===== src/rtl/car_link_endpoint.sv =====
// car_link_endpoint
// Device-side endpoint of the car serial link (8N1, LSB first).
//   RX: decodes the controller's command byte into six command levels and
//       guards them with a link watchdog.
//   TX: periodically serialises the four detector levels as a status byte.
// Ports:
//   sys_clk, rst            clock and synchronous active-high reset
//   rxd / txd               serial command input / status output, idle high
//   front/back/left/right_det  detector levels, sampled at frame launch
//   move_forward .. destroy_barrier  decoded command levels
//   cmd_valid, frame_err    one-cycle pulses per received frame
//   link_alive              high until the watchdog expires
//   tx_busy                 high while a status frame is on txd
module car_link_endpoint #(
  parameter int BAUD_DIV  = 10416,
  parameter int TX_PERIOD = 1_000_000,
  parameter int TIMEOUT   = 5_000_000
) (
  input  logic sys_clk,
  input  logic rst,
  input  logic rxd,
  output logic txd,
  input  logic front_det,
  input  logic back_det,
  input  logic left_det,
  input  logic right_det,
  output logic move_forward,
  output logic move_backward,
  output logic turn_left,
  output logic turn_right,
  output logic place_barrier,
  output logic destroy_barrier,
  output logic cmd_valid,
  output logic frame_err,
  output logic link_alive,
  output logic tx_busy
);

  localparam int BW = $clog2(BAUD_DIV);
  localparam int PW = $clog2(TX_PERIOD);
  localparam int TW = $clog2(TIMEOUT);

  localparam logic [BW-1:0] BIT_LAST  = BW'(BAUD_DIV - 1);
  localparam logic [BW-1:0] HALF_LAST = BW'(BAUD_DIV / 2 - 1);
  localparam logic [PW-1:0] PER_LAST  = PW'(TX_PERIOD - 1);
  localparam logic [TW-1:0] WD_LAST   = TW'(TIMEOUT - 1);

  typedef enum logic [1:0] {RX_IDLE, RX_START, RX_DATA, RX_STOP} rx_state_t;

  rx_state_t       rx_state, rx_next;
  logic            rx_s1, rs, rs_d;
  logic            rs_fall;
  logic [BW-1:0]   rx_cnt;
  logic [2:0]      rx_bits;
  logic [7:0]      rx_byte;
  logic            rx_tick;
  logic            stop_sample, frame_ok, frame_bad;
  logic [TW-1:0]   wd_cnt;

  logic [PW-1:0]   per_cnt;
  logic            per_wrap, tx_pending, tx_launch;
  logic [9:0]      tx_frame;
  logic [BW-1:0]   tx_cnt;
  logic [3:0]      tx_bit;

  // Two-stage synchroniser plus one delay stage for falling-edge detection.
  // Reset to the idle level so a reset never looks like a start bit.
  always_ff @(posedge sys_clk) begin
    if (rst) begin
      rx_s1 <= 1'b1;
      rs    <= 1'b1;
      rs_d  <= 1'b1;
    end else begin
      rx_s1 <= rxd;
      rs    <= rx_s1;
      rs_d  <= rs;
    end
  end

  assign rs_fall = rs_d & ~rs;

  // RX next-state logic; rx_tick marks the cycle a sample is taken.
  always_comb begin
    rx_next = rx_state;
    rx_tick = 1'b0;
    case (rx_state)
      RX_IDLE: begin
        if (rs_fall) rx_next = RX_START;
      end
      RX_START: begin
        if (rx_cnt == HALF_LAST) begin
          rx_tick = 1'b1;
          rx_next = rs ? RX_IDLE : RX_DATA;
        end
      end
      RX_DATA: begin
        if (rx_cnt == BIT_LAST) begin
          rx_tick = 1'b1;
          if (rx_bits == 3'd7) rx_next = RX_STOP;
        end
      end
      RX_STOP: begin
        if (rx_cnt == BIT_LAST) begin
          rx_tick = 1'b1;
          rx_next = RX_IDLE;
        end
      end
      default: rx_next = RX_IDLE;
    endcase
  end

  assign stop_sample = (rx_state == RX_STOP) && rx_tick;
  assign frame_ok    = stop_sample && rs && (rx_byte[7:6] == 2'b10);
  assign frame_bad   = stop_sample && !(rs && (rx_byte[7:6] == 2'b10));

  // RX state register, bit timer and LSB-first shift register.
  always_ff @(posedge sys_clk) begin
    if (rst) begin
      rx_state <= RX_IDLE;
      rx_cnt   <= '0;
      rx_bits  <= '0;
      rx_byte  <= '0;
    end else begin
      rx_state <= rx_next;
      if (rx_state == RX_IDLE || rx_tick) rx_cnt <= '0;
      else                                rx_cnt <= rx_cnt + 1'b1;
      if (rx_state == RX_START) rx_bits <= '0;
      if (rx_state == RX_DATA && rx_tick) begin
        rx_byte <= {rs, rx_byte[7:1]};
        rx_bits <= rx_bits + 1'b1;
      end
    end
  end

  // Command register and watchdog. A valid frame wins over expiry; the
  // watchdog saturates so an expired link stays cleared until a new frame.
  always_ff @(posedge sys_clk) begin
    if (rst) begin
      {destroy_barrier, place_barrier, turn_right,
       turn_left, move_backward, move_forward} <= '0;
      cmd_valid  <= 1'b0;
      frame_err  <= 1'b0;
      link_alive <= 1'b0;
      wd_cnt     <= '0;
    end else begin
      cmd_valid <= frame_ok;
      frame_err <= frame_bad;
      if (frame_ok) begin
        {destroy_barrier, place_barrier, turn_right,
         turn_left, move_backward, move_forward} <= rx_byte[5:0];
        link_alive <= 1'b1;
        wd_cnt     <= '0;
      end else if (wd_cnt == WD_LAST) begin
        {destroy_barrier, place_barrier, turn_right,
         turn_left, move_backward, move_forward} <= '0;
        link_alive <= 1'b0;
      end else begin
        wd_cnt <= wd_cnt + 1'b1;
      end
    end
  end

  assign per_wrap  = (per_cnt == PER_LAST);
  assign tx_launch = !tx_busy && (per_wrap || tx_pending);

  // Status transmitter. tx_frame holds {stop, S, start}; txd always shows
  // bit 0 of the frame and the frame shifts right at each bit boundary.
  always_ff @(posedge sys_clk) begin
    if (rst) begin
      per_cnt    <= '0;
      tx_pending <= 1'b0;
      tx_busy    <= 1'b0;
      txd        <= 1'b1;
      tx_frame   <= '1;
      tx_cnt     <= '0;
      tx_bit     <= '0;
    end else begin
      per_cnt <= per_wrap ? '0 : per_cnt + 1'b1;
      if (tx_launch) begin
        tx_busy    <= 1'b1;
        txd        <= 1'b0;
        tx_frame   <= {1'b1, 4'b0000, right_det, left_det, back_det, front_det, 1'b0};
        tx_cnt     <= '0;
        tx_bit     <= '0;
        tx_pending <= 1'b0;
      end else begin
        if (per_wrap && tx_busy) tx_pending <= 1'b1;
        if (tx_busy) begin
          if (tx_cnt == BIT_LAST) begin
            tx_cnt <= '0;
            if (tx_bit == 4'd9) begin
              tx_busy <= 1'b0;
              txd     <= 1'b1;
            end else begin
              tx_bit   <= tx_bit + 1'b1;
              tx_frame <= {1'b1, tx_frame[9:1]};
              txd      <= tx_frame[1];
            end
          end else begin
            tx_cnt <= tx_cnt + 1'b1;
          end
        end
      end
    end
  end

endmodule


===== config.mk =====
export PLATFORM = asap7
export DESIGN_NAME = car_link_endpoint
export DESIGN_NICKNAME = d
export VERILOG_FILES = /design/src/rtl/car_link_endpoint.sv
export SDC_FILE = /design/constraint.sdc
export NUM_CORES = 1
export LEC_CHECK = 0
export BUFFER_PORTS_ARGS = -buffer_cell BUFx2_ASAP7_75t_R
export CAP_MARGIN = 25
export CORE_MARGIN = 1
export CORE_UTILIZATION = 60
export CORNER = WC
export DETAILED_ROUTE_END_ITERATION = 12
export PLACE_DENSITY = 0.8
export SLEW_MARGIN = 20
export SYNTH_ARGS = -nofsm -noshare
export SYNTH_HDL_FRONTEND = slang
export SYNTH_SLANG_ARGS = --single-unit

===== constraint.sdc =====
# times in ps, capacitances in fF
create_clock -name sys_clk -period 1252 [get_ports sys_clk]
set_input_delay 250.4 -clock sys_clk [delete_from_list [all_inputs] [get_ports sys_clk]]
set_output_delay 250.4 -clock sys_clk [all_outputs]
set_load 2 [all_outputs]

Word level (Yosys, flattened, before mapping). Cells that the tools add are included.

Register bits after elaboration: 112. Logic and storage cells: 109.

Equality and inequality tests: 17. Reductions and logical operators: 26. Add/subtract/negate cells: 6. Bitwise gates (word level): 3. Muxes and demuxes: 33.

Operators with widths (number): $mux W9 (4); $add A14 B1 Y14 const B (2); $eq A14 B14 Y1 const B (2); $add A23 B1 Y23 const B (1); $eq A23 B23 Y1 const B (1); $add A20 B1 Y20 const B (1); $eq A20 B20 Y1 const B (1); $mux W1 (18); $eq A14 B13 Y1 const B (1); $mux W14 (1); $mux W2 (6); $ne A2 B2 Y1 const B (6); $reduce_or A2 Y1 (5); $logic_and A1 B1 Y1 (8); $pmux W2 S4 (1); $reduce_bool A2 Y1 (4); $eq A2 B2 Y1 const B (3); $mux W3 (2); $reduce_and A3 Y1 (2); $reduce_and A5 Y1 (1); $add A4 B1 Y4 const B (1); $eq A4 B4 Y1 const B (1); $add A3 B1 Y3 const B (1); $eq A3 B3 Y1 const B (1); 8 further kinds (11).

Longest topological paths before layout.
Word-level depth: 7. Depth in mapped cells: 8.

Least setup slack after synthesis. Ideal clock, no wire load.

Kind: flip-flop to flip-flop. Start: register per_cnt[0]. End: register per_cnt[19]. Path slack: 720.8 ps. Library setup time: 27.6 ps. Data arrival time: 503.6 ps. Cell stages (with the launch flop): 8. Buffers on the path: 1. Required time: 1224.4 ps. Path through: DFFHQNx1 > OR5x1 > OR5x1 > BUFx3 > OR5x1 > OR3x1 > XNOR2x1 > AND2x4.

Cells in the longest elaborated chain, start to end: 2.

Ends and longest elaborated chain: from (decl) (line 60) `logic [PW-1:0] per_cnt;`; from (signal assigned) (line 178) `per_cnt <= per_wrap ? '0 : per_cnt + 1'b1;`; parallel branches: the longest is 2 deep, another holds $add A20 B1 Y20.

Parallel ways; which one is timed is not known. A chain may end at the register's enable or synchronous reset.

Worst setup path after layout.
Start: register tx_busy. End: output port tx_busy.

RTL lines: from (decl) (line 36) `output logic tx_busy`; from (signal assigned) (line 172) `tx_busy <= 1'b0;`; from (signal assigned) (line 180) `tx_busy <= 1'b1;`; from (signal assigned) (line 192) `tx_busy <= 1'b0;`.

No word-level cell between the ends.

==> flow_metrics.env <==
export IMPL_status="complete, no violations"
export IMPL_fin_crit_sh=0.456
export IMPL_yosysSeqAreaShare=0.449
export IMPL_slowest_stage="DFFHQNx1"
export IMPL_p_sw_frac=0.209
export IMPL_nets=556
export IMPL_max_freq_mhz=1750
export IMPL_maxCapViolCount=0
export IMPL_ys_seq_elements=111
export IMPL_final_common_cell="DFFHQNx1"
export IMPL_synth_comb_area_leader="simple AND/OR/NAND/NOR gates"
export IMPL_syn_avg_cell_area_um2=0.132
export IMPL_crit_type="register to primary output"
export IMPL_synth_cell_types=28
export IMPL_hold_buffers=0
export IMPL_antenna_cells=0
export IMPL_synth_xor_area_frac=0.0406
export IMPL_grt_pass1_wl_mm=1.84
export IMPL_placed_area_um2=73.6
export IMPL_post_route_util=0.646
export IMPL_ctsResizeCount=0
export IMPL_rows=40
export IMPL_p_seq_frac=0.602
export IMPL_first_pass_iters=4
export IMPL_start_util=0.612
export IMPL_die_h_um=13.0
export IMPL_clockBufferDepth=2
export IMPL_p_leak_nw=965
export IMPL_pwr_density_cell_nw_per_um2=1820
export IMPL_place_gp_congestion=0.521
export IMPL_synth_compound_area_frac=0.0954
export IMPL_synthCells=547
export IMPL_cts_tree="done"
export IMPL_min_period_ps=571
export IMPL_grt_overflow=0
export IMPL_cell_internal_pwr_mw=0.109
export IMPL_cp_required_ps=1002
export IMPL_grt_usage=0.0808
export IMPL_vdd_drop_max_mv=1.73
export IMPL_setup_ws_ps=681
export IMPL_power_frac_clock=0.369
export IMPL_dieArea_um2=168
export IMPL_final_area_um2=76.1
export IMPL_skew_ps=8.45
export IMPL_clock_sinks=111
export IMPL_slowest_delay_ps=138
export IMPL_synth_fa_ha_area_frac=0
export IMPL_dp_cells=616
export IMPL_setup_tns_ps=0
export IMPL_mostFrequentLayoutCells="111 x DFFHQNx1, 66 x AND3x1, 55 x INVx1, 55 x NAND2x1, 34 x OR3x1"
export IMPL_grt_pass1_vias=4367
export IMPL_clk_pin_slew_worst_paths_ps=45
export IMPL_async_flop_share=0
export IMPL_clock_tree_root_cell="BUFx4"
export IMPL_tightest_slew_ps=211
export IMPL_netlist_area_um2=72.1
export IMPL_synth_simple_area_share=0.353
export IMPL_power_mw=0.138
export IMPL_via_per_inst=7.17
export IMPL_synth_warnings=1
export IMPL_combinationalPowerShare=0.029
export IMPL_core_um2=118
export IMPL_cts_inserted_buffers=9
export IMPL_detail_route_antenna_nets=0
export IMPL_dr_total_vias=4548
export IMPL_preCtsSetupSlack_ps=585
export IMPL_area_growth_pct=5.50
export IMPL_crit_arrival_ps=321
export IMPL_p_sw_mw=0.0289
export IMPL_setup_violations=0
export IMPL_die_w_um=13.0
export IMPL_rsz0062_at_grt="false"
export IMPL_grt_max_degree=24
export IMPL_routed_wirelength_mm=1.06
export IMPL_relSlewSlack=0.341
export IMPL_syn_nets=554
export IMPL_slew_violations=0
export IMPL_io_pins=18
export IMPL_htree_levels=3
export IMPL_startpoint_type="register"
export IMPL_drive_above_1_share=0.200
export IMPL_clock_latency_ps=100
export IMPL_crit_path_cell_trace="INVx1 > BUFx2"
export IMPL_critPathCaptureType="primary output"
export IMPL_hold_ws_ps=67.3
export IMPL_wl_per_cell_um=1.67
export IMPL_stdcell_count=634
export IMPL_hold_violations=0
export IMPL_hp_class="register to register"
export IMPL_cts_setup_buffers=0
export IMPL_synthFlopType="DFFHQNx1"
export IMPL_drc=0
export IMPL_dpl_hpwl_um=758
export IMPL_dr_first_iter_drc_count=148
export IMPL_port_buffers=17
export IMPL_cp_max_fo=10
## worst max-delay path, delay by kind of cell (launching register included)
kind / cells / cell delay, ps
buf+inv: 2 / 83
flops: 1 / 138
## state kept, by name (all words and copies together) (netlist names), 2 cells and up
name and cells:
wd_cnt 23, per_cnt 20, rx_cnt 14, tx_cnt 14, rx_byte 8, tx_frame 8
tx_bit 4, rx_bits 3, rx_state 2
## metal layers
layer | vias up | global-route usage | wire (µm)
M7 | - | 0 | 0
M6 | 0 | 0 | 0
M5 | 0 | 0.0200 | 25
M4 | 31 | 0.0263 | 62
M3 | 180 | 0.170 | 555
M2 | 2454 | 0.178 | 413
M1 | 1883 | - | -
## power by group through the flow
stage	combinational (mW)	sequential, mW	clock [mW]
after floorplan	0.00361	0.0869	0
after global placement	0.00374	0.0871	0
after detailed placement	0.00378	0.0871	0
after CTS	0.00379	0.0834	0.0516
after global routing	0.00417	0.0835	0.0543
final	0.00397	0.0834	0.0511
## cells in the mapped netlist (all sizes together) (11+ instances only)
| library cell | count | area, µm² |
|---|---|---|
| OR4 | 15 | 1.53 |
| BUF | 28 | 2.07 |
| OR5 | 14 | 1.63 |
| OR2 | 21 | 1.84 |
| AND3 | 66 | 5.77 |
| DFFHQN | 111 | 32.4 |
| NOR2 | 18 | 1.57 |
| OA211 | 12 | 1.40 |
| INV | 55 | 2.41 |
| OAI21 | 21 | 2.45 |
| AND4 | 15 | 1.53 |
| AND2 | 24 | 2.16 |
| AO21 | 11 | 0.962 |
| NAND2 | 55 | 4.81 |
| OR3 | 34 | 2.97 |
## logic make-up after synthesis
logic type             Yosys count
AO/OA/AOI/OAI                   60
XOR/XNOR                        18
buffers and inverters           83
flip-flops                     111
AND/OR/NAND/NOR                275
## worst paths after layout
kind                            endpoint             startpoint  slack, ps  cells past startpoint
setup / recovery                 tx_busy     tx_busy$_SDFF_PP0_        681                      2
hold / removal             rs$_SDFF_PP1_       rx_s1$_SDFF_PP1_         67                      1
setup reg to reg  per_cnt[19]$_SDFF_PP0_  per_cnt[0]$_SDFF_PP0_        691                      6
hold reg to reg            rs$_SDFF_PP1_       rx_s1$_SDFF_PP1_         67                      1
## area by class of cell
class	count	area [µm²]
fillers	633	41.7
clock buffers	14	2.00
repair buffers	19	1.53
clock inverters	2	0.175
inverters	55	2.41
flip-flops and latches	111	32.4
well taps	80	2.33
multi-input cells	353	35.3
Power figures use the tool's default switching activity.
